### src/rtl/ahb3lite_gpio_timer_slv_pkg.sv
// Shared constants, register map, FSM state type and address-decode helpers
// for the AHB3-Lite GPIO/timer responder.
package ahb3lite_gpio_timer_slv_pkg;

    localparam logic [1:0] HTRANS_IDLE   = 2'b00;
    localparam logic [1:0] HTRANS_BUSY   = 2'b01;
    localparam logic [1:0] HTRANS_NONSEQ = 2'b10;
    localparam logic [1:0] HTRANS_SEQ    = 2'b11;

    localparam logic [2:0] HSIZE_BYTE = 3'd0;
    localparam logic [2:0] HSIZE_HALF = 3'd1;
    localparam logic [2:0] HSIZE_WORD = 3'd2;

    // register index = haddr[4:2]
    localparam logic [2:0] REG_LED_OUT  = 3'd0;
    localparam logic [2:0] REG_LED_SET  = 3'd1;
    localparam logic [2:0] REG_LED_CLR  = 3'd2;
    localparam logic [2:0] REG_BTN_IN   = 3'd3;
    localparam logic [2:0] REG_TIM_CNT  = 3'd4;
    localparam logic [2:0] REG_TIM_CMP  = 3'd5;
    localparam logic [2:0] REG_TIM_CTRL = 3'd6;
    localparam logic [2:0] REG_TIM_STAT = 3'd7;

    localparam int CTRL_EN     = 0;
    localparam int CTRL_IRQ_EN = 1;
    localparam int CTRL_AUTO   = 2;

    typedef enum logic [1:0] {S_IDLE, S_WAIT, S_ERR1, S_ERR2} state_t;

    function automatic logic is_illegal(logic [6:0] addr_hi, logic [1:0] addr_lo,
                                        logic [2:0] size);
        return (|addr_hi) || (size > HSIZE_WORD) ||
               ((size == HSIZE_HALF) && addr_lo[0]) ||
               ((size == HSIZE_WORD) && (|addr_lo));
    endfunction

    function automatic logic [31:0] lane_mask(logic [1:0] addr_lo, logic [2:0] size);
        case (size)
            HSIZE_BYTE: return 32'h0000_00FF << {addr_lo, 3'b000};
            HSIZE_HALF: return addr_lo[1] ? 32'hFFFF_0000 : 32'h0000_FFFF;
            default:    return 32'hFFFF_FFFF;
        endcase
    endfunction

endpackage

### src/rtl/ahb3lite_gpio_timer_slv_if.sv
// AHB3-Lite slave-port bundle between interconnect (master side) and the
// GPIO/timer responder (slave side).
interface ahb3lite_gpio_timer_slv_if;
    logic        hsel_i;
    logic [31:0] haddr_i;
    logic [31:0] hwdata_i;
    logic [31:0] hrdata_o;
    logic        hwrite_i;
    logic [2:0]  hsize_i;
    logic [1:0]  htrans_i;
    logic        hready_i;
    logic        hreadyout_o;
    logic        hresp_o;

    modport slave (
        input  hsel_i, haddr_i, hwdata_i, hwrite_i, hsize_i, htrans_i, hready_i,
        output hrdata_o, hreadyout_o, hresp_o
    );

    modport master (
        output hsel_i, haddr_i, hwdata_i, hwrite_i, hsize_i, htrans_i, hready_i,
        input  hrdata_o, hreadyout_o, hresp_o
    );
endinterface

### src/rtl/ahb3lite_gpio_timer_slv_timer.sv
// 32-bit prescaled up-counter with compare match, sticky flag and registered
// interrupt; all register writes arrive as strobes from the bus logic.
module cm0_timer_core
    import ahb3lite_gpio_timer_slv_pkg::*;
#(
    parameter int g_prescale = 1
) (
    input  logic        hclk_i,
    input  logic        rst_i,
    input  logic        i_cnt_we,
    input  logic [31:0] i_cnt_wdata,
    input  logic        i_cmp_we,
    input  logic [31:0] i_cmp_wdata,
    input  logic        i_ctrl_we,
    input  logic [2:0]  i_ctrl_wdata,
    input  logic        i_flag_clr,
    output logic [31:0] o_cnt,
    output logic [31:0] o_cmp,
    output logic [2:0]  o_ctrl,
    output logic        o_flag,
    output logic        o_irq
);
    localparam logic [15:0] LP_PRE_LAST = 16'(g_prescale - 1);

    logic [15:0] r_pre;
    logic [31:0] r_cnt;
    logic [31:0] r_cmp;
    logic [2:0]  r_ctrl;
    logic        r_flag;
    logic        r_irq;
    logic        w_tick;
    logic        w_match;

    assign w_tick  = r_ctrl[CTRL_EN] && (r_pre == LP_PRE_LAST);
    assign w_match = w_tick && (r_cnt == r_cmp);

    always_ff @(posedge hclk_i) begin
        if (rst_i) begin
            r_pre  <= '0;
            r_cnt  <= '0;
            r_cmp  <= '0;
            r_ctrl <= '0;
            r_flag <= 1'b0;
            r_irq  <= 1'b0;
        end else begin
            // a bus write to CNT wins over counting and restarts the prescaler
            if (i_cnt_we) begin
                r_cnt <= i_cnt_wdata;
                r_pre <= '0;
            end else if (r_ctrl[CTRL_EN]) begin
                r_pre <= w_tick ? '0 : r_pre + 16'd1;
                if (w_tick)
                    r_cnt <= (w_match && r_ctrl[CTRL_AUTO]) ? '0 : r_cnt + 32'd1;
            end
            if (i_cmp_we)
                r_cmp <= i_cmp_wdata;
            if (i_ctrl_we)
                r_ctrl <= i_ctrl_wdata;
            if (w_match)
                r_flag <= 1'b1;
            else if (i_flag_clr)
                r_flag <= 1'b0;
            r_irq <= r_flag && r_ctrl[CTRL_IRQ_EN];
        end
    end

    assign o_cnt  = r_cnt;
    assign o_cmp  = r_cmp;
    assign o_ctrl = r_ctrl;
    assign o_flag = r_flag;
    assign o_irq  = r_irq;
endmodule

### src/rtl/ahb3lite_gpio_timer_slv.sv
// AHB3-Lite responder: LED register with set/clear aliases, synchronised
// buttons, and a prescaled compare timer; optional wait states and ERROR response.
module ahb3lite_gpio_timer_slv
    import ahb3lite_gpio_timer_slv_pkg::*;
#(
    parameter int g_wait_states = 0,
    parameter int g_led_width   = 8,
    parameter int g_btn_width   = 1,
    parameter int g_prescale    = 1
) (
    input  logic                       hclk_i,
    input  logic                       rst_i,
    ahb3lite_gpio_timer_slv_if.slave   bus,
    input  logic [g_btn_width-1:0]     btn_i,
    output logic [g_led_width-1:0]     led_o,
    output logic                       irq_o
);
    localparam logic [1:0] LP_WAIT_INIT = 2'((g_wait_states > 0) ? g_wait_states - 1 : 0);

    state_t                 r_state;
    logic [1:0]             r_wait_cnt;
    logic                   r_hreadyout;
    logic                   r_hresp;
    logic                   r_pend;
    logic                   r_write;
    logic [2:0]             r_size;
    logic [4:0]             r_addr;
    logic [g_led_width-1:0] r_led;
    logic [g_btn_width-1:0] r_btn_meta;
    logic [g_btn_width-1:0] r_btn_sync;

    logic        w_accept;
    logic        w_illegal;
    logic        w_complete;
    logic        w_wr;
    logic        w_rd;
    logic [2:0]  w_reg;
    logic [31:0] w_mask;
    logic [31:0] w_wbits;
    logic [31:0] w_rdata;
    logic [31:0] w_tim_cnt;
    logic [31:0] w_tim_cmp;
    logic [2:0]  w_tim_ctrl;
    logic        w_tim_flag;
    logic        w_unused;

    assign w_accept   = bus.hsel_i && bus.hready_i && bus.htrans_i[1] && r_hreadyout;
    assign w_illegal  = is_illegal(bus.haddr_i[11:5], bus.haddr_i[1:0], bus.hsize_i);
    assign w_complete = r_pend && (r_state == S_IDLE);
    assign w_wr       = w_complete && r_write;
    assign w_rd       = w_complete && !r_write;
    assign w_reg      = r_addr[4:2];
    assign w_mask     = lane_mask(r_addr[1:0], r_size);
    assign w_wbits    = bus.hwdata_i & w_mask;
    assign w_unused   = &{1'b0, bus.haddr_i[31:12], bus.htrans_i[0]};

    always_ff @(posedge hclk_i) begin
        if (rst_i) begin
            r_state     <= S_IDLE;
            r_wait_cnt  <= '0;
            r_hreadyout <= 1'b1;
            r_hresp     <= 1'b0;
        end else begin
            case (r_state)
                S_IDLE, S_ERR2: begin
                    r_state     <= S_IDLE;
                    r_hreadyout <= 1'b1;
                    r_hresp     <= 1'b0;
                    if (w_accept) begin
                        if (w_illegal) begin
                            r_state     <= S_ERR1;
                            r_hreadyout <= 1'b0;
                            r_hresp     <= 1'b1;
                        end else if (g_wait_states > 0) begin
                            r_state     <= S_WAIT;
                            r_hreadyout <= 1'b0;
                            r_wait_cnt  <= LP_WAIT_INIT;
                        end
                    end
                end
                S_WAIT: begin
                    if (r_wait_cnt == 2'd0) begin
                        r_state     <= S_IDLE;
                        r_hreadyout <= 1'b1;
                    end else begin
                        r_wait_cnt <= r_wait_cnt - 2'd1;
                    end
                end
                S_ERR1: begin
                    r_state     <= S_ERR2;
                    r_hreadyout <= 1'b1;
                    r_hresp     <= 1'b1;
                end
                default: begin
                    r_state     <= S_IDLE;
                    r_hreadyout <= 1'b1;
                    r_hresp     <= 1'b0;
                end
            endcase
        end
    end

    // an overlapping address phase replaces the completing one
    always_ff @(posedge hclk_i) begin
        if (rst_i) begin
            r_pend  <= 1'b0;
            r_write <= 1'b0;
            r_size  <= '0;
            r_addr  <= '0;
        end else if (w_accept) begin
            r_pend  <= !w_illegal;
            r_write <= bus.hwrite_i;
            r_size  <= bus.hsize_i;
            r_addr  <= bus.haddr_i[4:0];
        end else if (w_complete) begin
            r_pend <= 1'b0;
        end
    end

    always_ff @(posedge hclk_i) begin
        if (rst_i) begin
            r_led      <= '0;
            r_btn_meta <= '0;
            r_btn_sync <= '0;
        end else begin
            r_btn_meta <= btn_i;
            r_btn_sync <= r_btn_meta;
            if (w_wr) begin
                case (w_reg)
                    REG_LED_OUT: r_led <= (r_led & ~w_mask[g_led_width-1:0]) |
                                          w_wbits[g_led_width-1:0];
                    REG_LED_SET: r_led <= r_led | w_wbits[g_led_width-1:0];
                    REG_LED_CLR: r_led <= r_led & ~w_wbits[g_led_width-1:0];
                    default:     r_led <= r_led;
                endcase
            end
        end
    end

    cm0_timer_core #(
        .g_prescale (g_prescale)
    ) u_timer (
        .hclk_i       (hclk_i),
        .rst_i        (rst_i),
        .i_cnt_we     (w_wr && (w_reg == REG_TIM_CNT)),
        .i_cnt_wdata  ((w_tim_cnt & ~w_mask) | w_wbits),
        .i_cmp_we     (w_wr && (w_reg == REG_TIM_CMP)),
        .i_cmp_wdata  ((w_tim_cmp & ~w_mask) | w_wbits),
        .i_ctrl_we    (w_wr && (w_reg == REG_TIM_CTRL)),
        .i_ctrl_wdata ((w_tim_ctrl & ~w_mask[2:0]) | w_wbits[2:0]),
        .i_flag_clr   (w_wr && (w_reg == REG_TIM_STAT) && w_wbits[0]),
        .o_cnt        (w_tim_cnt),
        .o_cmp        (w_tim_cmp),
        .o_ctrl       (w_tim_ctrl),
        .o_flag       (w_tim_flag),
        .o_irq        (irq_o)
    );

    always_comb begin
        w_rdata = '0;
        if (w_rd) begin
            case (w_reg)
                REG_LED_OUT:  w_rdata[g_led_width-1:0] = r_led;
                REG_BTN_IN:   w_rdata[g_btn_width-1:0] = r_btn_sync;
                REG_TIM_CNT:  w_rdata = w_tim_cnt;
                REG_TIM_CMP:  w_rdata = w_tim_cmp;
                REG_TIM_CTRL: w_rdata[2:0] = w_tim_ctrl;
                REG_TIM_STAT: w_rdata[0] = w_tim_flag;
                default:      w_rdata = '0;
            endcase
        end
    end

    assign bus.hrdata_o    = w_rdata;
    assign bus.hreadyout_o = r_hreadyout;
    assign bus.hresp_o     = r_hresp;
    assign led_o           = r_led;
endmodule

### src/flat_wrapper.sv
// flat-port wrapper written by rule: the top's interface ports become plain ports
module ahb3lite_gpio_timer_slv_flat import ahb3lite_gpio_timer_slv_pkg::*;
#(
    parameter int g_wait_states = 0,
    parameter int g_led_width   = 8,
    parameter int g_btn_width   = 1,
    parameter int g_prescale    = 1
)
  (hclk_i, rst_i, btn_i, led_o, irq_o, bus_hsel_i, bus_haddr_i, bus_hwdata_i, bus_hwrite_i, bus_hsize_i, bus_htrans_i, bus_hready_i, bus_hrdata_o, bus_hreadyout_o, bus_hresp_o);
  ahb3lite_gpio_timer_slv_if bus_i ();
  input  logic hclk_i;
  input  logic rst_i;
  input  logic [g_btn_width-1:0] btn_i;
  output logic [g_led_width-1:0] led_o;
  output logic irq_o;
  input wire logic [$bits(bus_i.hsel_i)-1:0] bus_hsel_i;
  input wire logic [$bits(bus_i.haddr_i)-1:0] bus_haddr_i;
  input wire logic [$bits(bus_i.hwdata_i)-1:0] bus_hwdata_i;
  input wire logic [$bits(bus_i.hwrite_i)-1:0] bus_hwrite_i;
  input wire logic [$bits(bus_i.hsize_i)-1:0] bus_hsize_i;
  input wire logic [$bits(bus_i.htrans_i)-1:0] bus_htrans_i;
  input wire logic [$bits(bus_i.hready_i)-1:0] bus_hready_i;
  output wire logic [$bits(bus_i.hrdata_o)-1:0] bus_hrdata_o;
  output wire logic [$bits(bus_i.hreadyout_o)-1:0] bus_hreadyout_o;
  output wire logic [$bits(bus_i.hresp_o)-1:0] bus_hresp_o;
  assign bus_i.hsel_i = bus_hsel_i;
  assign bus_i.haddr_i = bus_haddr_i;
  assign bus_i.hwdata_i = bus_hwdata_i;
  assign bus_i.hwrite_i = bus_hwrite_i;
  assign bus_i.hsize_i = bus_hsize_i;
  assign bus_i.htrans_i = bus_htrans_i;
  assign bus_i.hready_i = bus_hready_i;
  assign bus_hrdata_o = bus_i.hrdata_o;
  assign bus_hreadyout_o = bus_i.hreadyout_o;
  assign bus_hresp_o = bus_i.hresp_o;
  ahb3lite_gpio_timer_slv #(.g_wait_states(g_wait_states), .g_led_width(g_led_width), .g_btn_width(g_btn_width), .g_prescale(g_prescale)) u_core (.hclk_i(hclk_i), .rst_i(rst_i), .bus(bus_i), .btn_i(btn_i), .led_o(led_o), .irq_o(irq_o));
endmodule
### config.mk
export PLATFORM = ihp-sg13g2
export DESIGN_NAME = ahb3lite_gpio_timer_slv_flat
export DESIGN_NICKNAME = d
export VERILOG_FILES = /design/src/rtl/ahb3lite_gpio_timer_slv_pkg.sv /design/src/rtl/ahb3lite_gpio_timer_slv_if.sv /design/src/rtl/ahb3lite_gpio_timer_slv_timer.sv /design/src/rtl/ahb3lite_gpio_timer_slv.sv /design/src/flat_wrapper.sv
export SDC_FILE = /design/constraint.sdc
export NUM_CORES = 1
export LEC_CHECK = 0
export BUFFER_PORTS_ARGS = -buffer_cell sg13g2_buf_2
export CAP_MARGIN = 10
export CELL_PAD_IN_SITES_DETAIL_PLACEMENT = 1
export CELL_PAD_IN_SITES_GLOBAL_PLACEMENT = 1
export CORE_MARGIN = 30
export CORE_UTILIZATION = 48
export CTS_CLUSTER_SIZE = 8
export DETAILED_ROUTE_END_ITERATION = 12
export PLACE_DENSITY_LB_ADDON = 0.1
export SLEW_MARGIN = 20
export SYNTH_ARGS = -nofsm -noshare
export SYNTH_HDL_FRONTEND = slang
export SYNTH_HIERARCHICAL = 1
export SYNTH_SLANG_ARGS = --single-unit
### constraint.sdc
create_clock -name hclk_i -period 5 [get_ports hclk_i]
set_input_delay 0 -clock hclk_i [delete_from_list [all_inputs] [get_ports hclk_i]]
set_output_delay 0 -clock hclk_i [all_outputs]
set_load 0.02 [all_outputs]
==> metrics.md, run 1 <==
| Metric | Value |
|---|---|
| Post-synthesis compound-gate area fraction | `13.7%` |
| CTS H-tree lvls | `4` |
| Area growth syn-to-layout | `21.3%` |
| Worst-margin pin slew | `0.751 ns` |
| Top cells by area, synth | `dfrbpq_1 (39%), mux2_1 (8.5%), nand2_1 (5.9%), a21oi_1 (5.6%), xnor2_1 (4.5%)` |
| NumNets Final | `1,314` |
| Clock latency on the worst-skew pair | `0.30 ns` |
| Worst hold slack | `0.0399 ns` |
| Power density over cell area | `122 nW/um2` |
| Hpwl dp | `26,900 um` |
| Drt pass-1 iters | `5` |
| Die width | `232 um` |
| Post-synthesis simple-gate area fraction | `26.2%` |
| Initial antenna violation count | `0` |
| Normalized max-slew margin | `70.0%` |
| Min-Delay Path Class | `input pin to register` |
| Status | `finished, violations left` |
| Post-synthesis xor/xnor area fraction | `5.65%` |
| Residual DRC count | `0` |
| Failing checks | `fanout limit` |
| Fmax | `0.379 GHz` |
| Mapped Area | `14,100 um2` |
| Pin count of the biggest net entering global routing | `17` |
| Initial Utilization | `48.6%` |
| Mean post-synth cell area | `14.5 um2` |
| Worst flop-to-flop path startpoint | `u_core/u_timer/o_cnt[29]` |
| Row cnt | `45` |
| Lkg Pwr | `704 nW` |
| Yosys reg bits | `111` |
| Overflow left after global routing | `0` |
| Share of Yosys cell area claimed by the top area cell type | `38.5%` |
| Most common cell after layout, fill and taps aside | `nand2_1` |
| CTS sink count | `111` |
| Hold Path Origin | `bus_hsel_i` |
| Unrepaired setup endpoints after global routing | `false` |
| Tap cells | `0` |
| Peak supply drop | `3.19 mV` |
| First-pass GRT wire length | `54,400 um` |
| Post-layout min period | `2.64 ns` |
| Count of cell types in the netlist | `33` |
| Post-CTS Setup Inserts | `0` |
| Iteration-0 DRC Markers | `416` |
| Final-report hold violation count | `0` |
| Post-synthesis mux area share | `8.48%` |
| Crit path launch type | `register` |
| Clock transition at the registers of the reported paths | `0.03 ns` |
| Full die area | `53,600 um2` |
| Mapped Cells | `973` |
| IO Pins | `118` |
| Final Util | `58.9%` |
| Chip height | `232 um` |
| Number of I/O port buffers | `96` |
| Setup TNS | `0 ns` |
| Core area | `29,100 um2` |
| Pins over their fanout limit | `1` |
| GRT Total Usage | `8.64%` |
| Slew Limit Fails | `0` |
| Number of synthesis warnings | `5` |
| Routed WL | `35,000 um` |
| Max-cap violations | `0` |
| Crit Path Class | `register to register` |
| CP Data Arrival Time | `2.82 ns` |
| DR WL/cell | `28.2 um` |
| Num CTS Buffers | `17` |
| CP endpoint kind | `register` |
| Seq/Total Area, Yosys | `38.5%` |
| Worst Path Required | `5.18 ns` |
| R2r worst-path depth | `7` |
| Max clock buf depth | `2` |
| Critical Path Fanout Max | `8` |
| Routed Antenna Nets | `0` |
| Finish-stage setup viols | `0` |
| Via Count | `7,530` |
| Final cycle utilization of the critical path | `52.8%` |
| Commonest cells after routing, fill and taps aside | `nand2_1 (114), dfrbpq_1 (111), tiehi (111), buf_2 (96), a21oi_1 (87)` |
| Share of post-route cells with drive strength above 1 | `9.85%` |
| CP startpoint | `u_core/u_timer/o_cnt[29]` |
| Antenna cells | `0` |
| CTS tree | `done` |
| Clock root buffer | `buf_8` |
| Largest area contributor in the netlist | `dfrbpq_1` |
| Vias per inst | `6.08` |
| Vias in the first global route | `7,824` |
| Worst Clk Skew | `0.00476 ns` |
| Fill cells | `2,037` |
| Number of cells on the worst hold path | `4` |
| Largest family of logic cells by synthesized area | `simple AND/OR/NAND/NOR gates` |
| Gp weighted congestion | `0.539` |
## stage by stage
step	area (um2)	cells	worst slack, ns	power, W
floorplan	14900	1082	3.33	0.00130
global placement	15600	1172	2.44	0.00133
detailed placement	15600	1172	2.39	0.00133
CTS	17100	1238	2.37	0.00210
global route	17100	1238	2.15	0.00215
finish	17100	1238	2.36	0.00209
## worst paths after layout
path	endpoint	slack (ns)
worst max-delay path	u_core/u_timer/o_cnt[15]	2.36
worst min-delay path	u_core/r_addr[2]	0.04
worst max register to register	u_core/u_timer/o_cnt[15]	2.36
worst min register to register	u_core/r_btn_sync	0.26
## state kept, by name, summed over array words and instances, names as in the netlist
| register | flops |
|---|---|
| u_core/bus.hresp_o | 1 |
| u_core/u_timer/o_flag | 1 |
| u_core/r_write | 1 |
| u_core/r_wait_cnt | 2 |
| u_core/r_pend | 1 |
| u_core/bus.hreadyout_o | 1 |
| u_core/u_timer/o_cmp | 32 |
| u_core/r_btn_meta | 1 |
| u_core/r_addr | 5 |
| u_core/u_timer/o_cnt | 32 |
| u_core/u_timer/o_irq | 1 |
| u_core/u_timer/o_ctrl | 3 |
| u_core/r_btn_sync | 1 |
| u_core/r_size | 3 |
| u_core/led_o | 8 |
| u_core/u_timer/r_pre | 16 |
| u_core/r_state | 2 |
## logic make-up (layout without fill, tap and decap cells)
family	Yosys count	in the layout
multiplexers	66	66
AO/OA/AOI/OAI	195	195
AND/OR/NAND/NOR	408	408
flip-flops	111	111
XOR/XNOR	55	55
buffers and inverters	136	292
other	2	111
## final cells by class
type | count | area, um2 | share of cell area, %
inverter | 60 | 327 | 1.91
clock inverter | 1 | 5.44 | 0.0318
timing repair buffer | 214 | 2160 | 12.6
tie | 111 | 806 | 4.70
clock buffer | 17 | 749 | 4.38
multi-input combinational | 724 | 7630 | 44.6
sequential | 111 | 5440 | 31.8
## cell usage after synthesis, drive strengths merged
cell type  count
nor2b         18
o21ai         46
a22oi         38
a21o          16
buf           76
xor2          11
tiehi          2
inv           60
xnor2         44
and4          15
dfrbpq       111
mux2          66
and2          15
nand3         25
nand4         31
or4            3
nand2b        47
and3           8
or2            3
nor2          69
nand2        114
nand3b         3
a21oi         88
nor3          27
nor4          29
or3            1
a221oi         7
## what timing repair did
item                                   in CTS  in global routing
resized for setup                           0                  0
hold buffers                               48                  0
endpoints found under the hold margin      61                  0
## routing by layer
layer	vias to the layer above	wire [um]	global-route usage [%]
Metal1	3872	-	-
Metal2	3486	19400	23.0
Metal3	167	14400	12.6
Metal4	5	1140	0.0965
Metal5	-	46	0
## critical path, cell delays in order, from the launching register on
cell,delay (ns)
dfrbpq_1,0.24
xnor2_1,0.22
nand4_1,0.24
nor4_2,0.23
nand4_1,0.67
o21ai_1,0.53
buf_1,0.29
a21oi_1,0.08
## power by group
| group | total [W] | internal, W | switching [W] |
|---|---|---|---|
| Clock | 0.000747 | 0.000480 | 0.000266 |
| Combinational | 0.000133 | 0.0000663 | 0.0000668 |
| Sequential | 0.00121 | 0.00121 | 0.00000385 |
(Power assumes the default switching activity.)
==> run 2, diff against run 1 <==
CORE_UTILIZATION = 46   (was 48)
clock period = 2.5 ns   (was 5 ns; I/O delays follow)
==> metrics.md, run 2 (synthesis gave the netlist of run 1 again) <==
| Metric | Value |
|---|---|
| Worst hold slack | `0.0379 ns (-0.00199 ns)` |
| Gp weighted congestion | `0.522 (-3.1%)` |
| Area growth syn-to-layout | `22.2%` |
| Number of I/O port buffers | `96 (unchanged)` |
| Number of cells on the worst hold path | `3 (-1)` |
| Row cnt | `46 (+2.2%)` |
| Routed Antenna Nets | `0 (unchanged)` |
| CP endpoint kind | `register` |
| Power density over cell area | `243 nW/um2 (+99%)` |
| CTS sink count | `111 (unchanged)` |
| CP Data Arrival Time | `2.15 ns (-0.67 ns)` |
| Status | `finished, violations left` |
| Critical Path Most Common Cell | `buf_1` |
| Critical Path Fanout Max | `8 (unchanged)` |
| R2R setup slack | `0.53 ns (-1.83 ns)` |
| Via Count | `7,491 (-0.52%)` |
| Hold Path Origin | `rst_i` |
| Share of post-route cells with drive strength above 1 | `10.5% (+0.63 points)` |
| Pin count of the biggest net entering global routing | `17 (unchanged)` |
| Max clock buf depth | `2 (unchanged)` |
| First-pass GRT wire length | `54,200 um (-0.41%)` |
| Worst path max stage delay | `0.23 ns (-0.44 ns)` |
| Min-Delay Path Class | `input pin to register` |
| R2r worst-path depth | `11 (+4)` |
| Tap cells | `0 (unchanged)` |
| Vias in the first global route | `7,932 (+1.4%)` |
| Worst flop-to-flop path startpoint | `u_core/r_state[0]` |
| Num CTS Buffers | `17 (unchanged)` |
| End of the worst hold path | `u_core/r_write` |
| Clock latency on the worst-skew pair | `0.31 ns (about the same)` |
| GRT Total Usage | `8.48% (-0.16 points)` |
| DP Area | `15,700 um2 (+1.0%)` |
| Most common cell after layout, fill and taps aside | `nand2_1` |
| Clock root buffer | `buf_8` |
| Hold-fix buffers, CTS | `46 (-4.2%)` |
| Sequence of cells on the critical path | `nor2_1, and2_1, nand3_1, nor3_1, buf_1, buf_1, buf_1, nor2_1, and3_1, a22oi_1, o21ai_1` |
| Antenna cells | `0 (unchanged)` |
| Lkg Pwr | `779 nW (+11%)` |
| Unrepaired setup endpoints after global routing | `false` |
| Hpwl dp | `27,100 um (+0.70%)` |
| Post-route design area | `17,300 um2 (+0.76%)` |
| Normalized max-slew margin | `72.7% (+2.7 points)` |
| Residual DRC count | `0 (unchanged)` |
| Overflow left after global routing | `0 (unchanged)` |
| Final-report hold violation count | `0 (unchanged)` |
| Crit path launch type | `register` |
| IO Pins | `118 (unchanged)` |
| NumNets Final | `1,326 (+0.91%)` |
| Initial antenna violation count | `0 (unchanged)` |
| Setup TNS | `0 ns (unchanged)` |
| Vias per inst | `5.99 (-1.5%)` |
| Peak supply drop | `4.70 mV (+47%)` |
| DR WL/cell | `27.8 um (-1.5%)` |
| Max-cap violations | `0 (unchanged)` |
| Place WS | `0.527 ns (-1.86 ns)` |
| Worst-margin pin slew | `0.684 ns (-0.0671 ns)` |
| Fmax | `0.508 GHz (+34%)` |
| Slew Limit Fails | `0 (unchanged)` |
| Crit Path Class | `register to register` |
| Post-layout min period | `1.97 ns (-0.674 ns)` |
| Chip height | `235 um (+1.6%)` |
| Setup WS post-layout | `0.533 ns (-1.83 ns)` |
| Core area | `30,400 um2 (+4.5%)` |
| Worst Path Required | `2.68 ns (-2.50 ns)` |
| Post-cts resize count | `0 (unchanged)` |
| Worst Clk Skew | `0.00455 ns (-0.000209 ns)` |
| CTS tree | `done` |
| Failing checks | `fanout limit` |
| Routed WL | `34,800 um (-0.54%)` |
| Initial Utilization | `46.5% (-2.1 points)` |
| Reg-to-Reg End | `u_core/u_timer/o_cnt[27]` |
| Finished Layout Cells | `1,250 (+0.97%)` |
| Crit-path slowest cell | `dfrbpq_1` |
| Iteration-0 DRC Markers | `364 (-13%)` |
| Full die area | `55,300 um2 (+3.2%)` |
| Finish-stage setup viols | `0 (unchanged)` |
| Drt pass-1 iters | `5 (unchanged)` |
| Clock transition at the registers of the reported paths | `0.03 ns (about the same)` |
| Placed insts | `1,186 (+1.2%)` |
| Commonest cells after routing, fill and taps aside | `nand2_1 (114), dfrbpq_1 (111), tiehi (111), buf_2 (100), a21oi_1 (87)` |
| CTS H-tree lvls | `4 (unchanged)` |
| Pins over their fanout limit | `1 (unchanged)` |
| Final cycle utilization of the critical path | `78.7% (+26 points)` |
| Die width | `235 um (+1.6%)` |
| Post-CTS Setup Inserts | `0 (unchanged)` |
run 2: cell count changes in the layout (fill, tap and decap cells not counted), sizes merged:
cell	previous run	this run
dlygate4sd3	48	46
buf	183	197
run 2: layout make-up:
cell class	instances	area, um2
fillers	2138	13100
multi-input cells	724	7630
flip-flops and latches	111	5440
repair buffers	226	2290
tie cells	111	806
clock buffers	17	749
inverters	60	327
clock inverters	1	5.44
run 2: routing by layer:
layer,up-vias,wire [um],global-route usage (%)
Metal5,-,0,0
Metal4,0,768,0.182
Metal3,116,15100,13.2
Metal2,3485,18900,21.4
Metal1,3890,-,-
run 2: where the power goes:
group	switching (W)	total, W	internal [W]
clock network	0.000535	0.00150	0.000961
registers	0.00000746	0.00242	0.00241
logic	0.000133	0.000268	0.000134
total	0.000676	0.00419	0.00351
run 2: how the worst max path moves through the flow:
| stage | startpoint | end |
|---|---|---|
| after floorplan | u_core/r_addr[4] | u_core/u_timer/o_cnt[27] |
| after global placement | u_core/r_state[0] | u_core/u_timer/o_cmp[6] |
| after detailed placement | u_core/r_state[0] | u_core/u_timer/o_cmp[3] |
| after CTS | u_core/r_state[0] | u_core/u_timer/o_cmp[3] |
| after global routing | u_core/r_state[0] | u_core/u_timer/o_cnt[27] |
| final | u_core/r_state[0] | u_core/u_timer/o_cnt[27] |
run 2: worst max-delay path: cells and delay by family (launching register included):
family	cells	cell delay (ns)
AO/OA/AOI/OAI	2	0.16
buffers and inverters	3	0.59
flip-flops	1	0.23
AND/OR/NAND/NOR	6	0.87
run 2: metrics by stage:
step	util, %	total power, W
floorplan	-	0.00260
global placement	51.8	0.00266
detailed placement	51.8	0.00267
CTS	56.8	0.00421
global route	56.8	0.00430
finish	56.8	0.00419
==> run 3, diff against run 2 <==
clock period = 1.9 ns   (was 2.5 ns; I/O delays follow)
==> metrics.md, run 3 (synthesis gave the netlist of run 1 again) <==
| Metric | Value |
|---|---|
| Pin count of the biggest net entering global routing | `17 (unchanged)` |
| Share of post-route cells with drive strength above 1 | `10.9% (+0.42 points)` |
| Most common cell after layout, fill and taps aside | `nand2_1` |
| Drt pass-1 iters | `5 (unchanged)` |
| Status | `finished, violations left` |
| CTS sink count | `111 (unchanged)` |
| Placed insts | `1,202 (+1.3%)` |
| Min-Delay Path Class | `input pin to register` |
| Final cycle utilization of the critical path | `91.6% (+13 points)` |
| Tap cells | `0 (unchanged)` |
| Clock root buffer | `buf_8` |
| CTS H-tree lvls | `4 (unchanged)` |
| Num CTS Buffers | `17 (unchanged)` |
| CTS tree | `done` |
| DR WL/cell | `28.0 um (+0.81%)` |
| Hold Path Origin | `bus_hsel_i` |
| Fill cells | `2,110 (-1.3%)` |
| Routed WL | `35,500 um (+2.1%)` |
| Lkg Pwr | `777 nW (-0.19%)` |
| First-pass GRT wire length | `54,500 um (+0.56%)` |
| Row cnt | `46 (unchanged)` |
| Worst Clk Skew | `0.00593 ns (+0.00138 ns)` |
| R2r worst-path depth | `6 (-5)` |
| Post-layout min period | `1.74 ns (-0.226 ns)` |
| Iteration-0 DRC Markers | `396 (+8.8%)` |
| Chip height | `235 um (unchanged)` |
| Max clock buf depth | `2 (unchanged)` |
| GRT Total Usage | `8.59% (+0.11 points)` |
| Max-cap violations | `0 (unchanged)` |
| Wire length on Metal3 | `14,900 um (-1.1%)` |
| Crit path launch type | `register` |
| Core area | `30,400 um2 (unchanged)` |
| Finished Layout Cells | `1,266 (+1.3%)` |
| Routed Antenna Nets | `0 (unchanged)` |
| Residual DRC count | `0 (unchanged)` |
| Initial antenna violation count | `0 (unchanged)` |
| Worst flop-to-flop path startpoint | `u_core/u_timer/o_cnt[12]` |
| Reg-to-Reg End | `u_core/u_timer/o_cnt[23]` |
| CP endpoint kind | `register` |
| Critical Path Fanout Max | `7 (-1)` |
| Antenna cells | `0 (unchanged)` |
| R2R setup slack | `0.16 ns (-0.37 ns)` |
| Area growth syn-to-layout | `22.9%` |
| Crit Path Class | `register to register` |
| WL Metal4 | `1120 um (+45%)` |
| Peak supply drop | `9.64 mV (+110%)` |
| Vias per inst | `6.03 (+0.69%)` |
| IO Pins | `118 (unchanged)` |
| Via Count | `7,639 (+2.0%)` |
| Failing checks | `fanout limit` |
| Worst-margin pin slew | `0.516 ns (-0.168 ns)` |
| Number of I/O port buffers | `96 (unchanged)` |
| Die width | `235 um (unchanged)` |
| Finish-stage setup viols | `0 (unchanged)` |
| Routed Metal2 length | `19,400 um (+2.8%)` |
| Place WS | `0.159 ns (-0.368 ns)` |
| Gp weighted congestion | `0.526 (+0.77%)` |
| Vias in the first global route | `7,984 (+0.66%)` |
| Unrepaired setup endpoints after global routing | `false` |
| Power density over cell area | `317 nW/um2 (+30%)` |
| Hpwl dp | `27,600 um (+1.6%)` |
| Overflow left after global routing | `0 (unchanged)` |
| Final-report hold violation count | `0 (unchanged)` |
| Pins over their fanout limit | `1 (unchanged)` |
| Clock latency on the worst-skew pair | `0.31 ns (about the same)` |
| Setup TNS | `0 ns (unchanged)` |
| Total Power | `0.00549 W (+31%)` |
| NumNets Final | `1,342 (+1.2%)` |
| Clock transition at the registers of the reported paths | `0.03 ns (about the same)` |
| Initial Utilization | `46.5% (unchanged)` |
| CP Data Arrival Time | `1.91 ns (-0.24 ns)` |
| Slew Limit Fails | `0 (unchanged)` |
| Fmax | `0.574 GHz (+13%)` |
| Full die area | `55,300 um2 (unchanged)` |
| Worst Path Required | `2.07 ns (-0.61 ns)` |
| Number of cells on the worst hold path | `4 (+1)` |
| Normalized max-slew margin | `79.4% (+6.7 points)` |
| Commonest cells after routing, fill and taps aside | `nand2_1 (114), dfrbpq_1 (111), tiehi (111), buf_2 (110), a21oi_1 (87)` |
| Setup WS post-layout | `0.159 ns (-0.374 ns)` |
| Worst hold slack | `0.0457 ns (+0.00782 ns)` |
| End of the worst hold path | `u_core/r_pend` |
[run 3: cell count changes in the layout (fill, tap and decap cells not counted)]
cell | previous run | this run
buf_2 | 100 | 110
buf_1 | 75 | 84
buf_4 | 3 | 1
buf_8 | 3 | 2
[run 3: worst max-delay path, stage by stage, from the launching register on]
cell	delay [ns]
dfrbpq_1	0.27
nand4_1	0.26
or4_1	0.37
nor4_1	0.33
and3_1	0.20
o21ai_1	0.07
a21oi_1	0.10
[run 3: through the flow]
stage	utilization, %	area, um2
CTS	57.1	17400
finish	57.1	17400
detailed placement	52.2	15800
global route	57.1	17400
global placement	52.2	15800
floorplan	-	14900
[run 3: cell type report]
class | instances | area, um2 | area share (%)
Timing Repair Buffer | 242 | 2400 | 13.8
Multi-Input combinational cell | 724 | 7630 | 44.0
Inverter | 60 | 327 | 1.88
Tie cell | 111 | 806 | 4.64
Clock buffer | 17 | 749 | 4.32
Sequential cell | 111 | 5440 | 31.3
Clock inverter | 1 | 5.44 | 0.0314
[run 3: metal layers]
layer | global-route usage [%] | vias up | part of all wire [%]
Metal1 | - | 3926 | -
Metal5 | 0 | - | 0.073
Metal4 | 0.0792 | 3 | 3.1
Metal3 | 12.9 | 179 | 42
Metal2 | 22.5 | 3531 | 55
[run 3: how the worst max path moves through the flow]
stage                             start                        to  depth (start not counted)
2_1_floorplan          u_core/r_addr[4]  u_core/u_timer/o_cnt[27]                         11
3_3_place_gp          u_core/r_state[0]  u_core/u_timer/o_cnt[18]                         11
3_5_place_dp          u_core/r_state[0]  u_core/u_timer/o_cnt[18]                         11
4_1_cts               u_core/r_state[0]  u_core/u_timer/o_cnt[18]                         11
5_1_grt                u_core/r_addr[2]          bus_hrdata_o[23]                          7
6_report       u_core/u_timer/o_cnt[12]  u_core/u_timer/o_cnt[23]                          6
[run 3: power breakdown]
group          total (W)  switching (W)  internal, W
Sequential       0.00319      0.0000104      0.00318
Clock            0.00195       0.000689      0.00126
Combinational   0.000352       0.000176     0.000177
Total            0.00549       0.000875      0.00462
[run 3: timing repair]
item / CTS / global route
setup buffers: 0 / 0
setup endpoints to repair: 0 / 4
endpoints found under the hold margin: 56 / 0
hold buffers: 46 / 0
gates resized for setup: 0 / 1
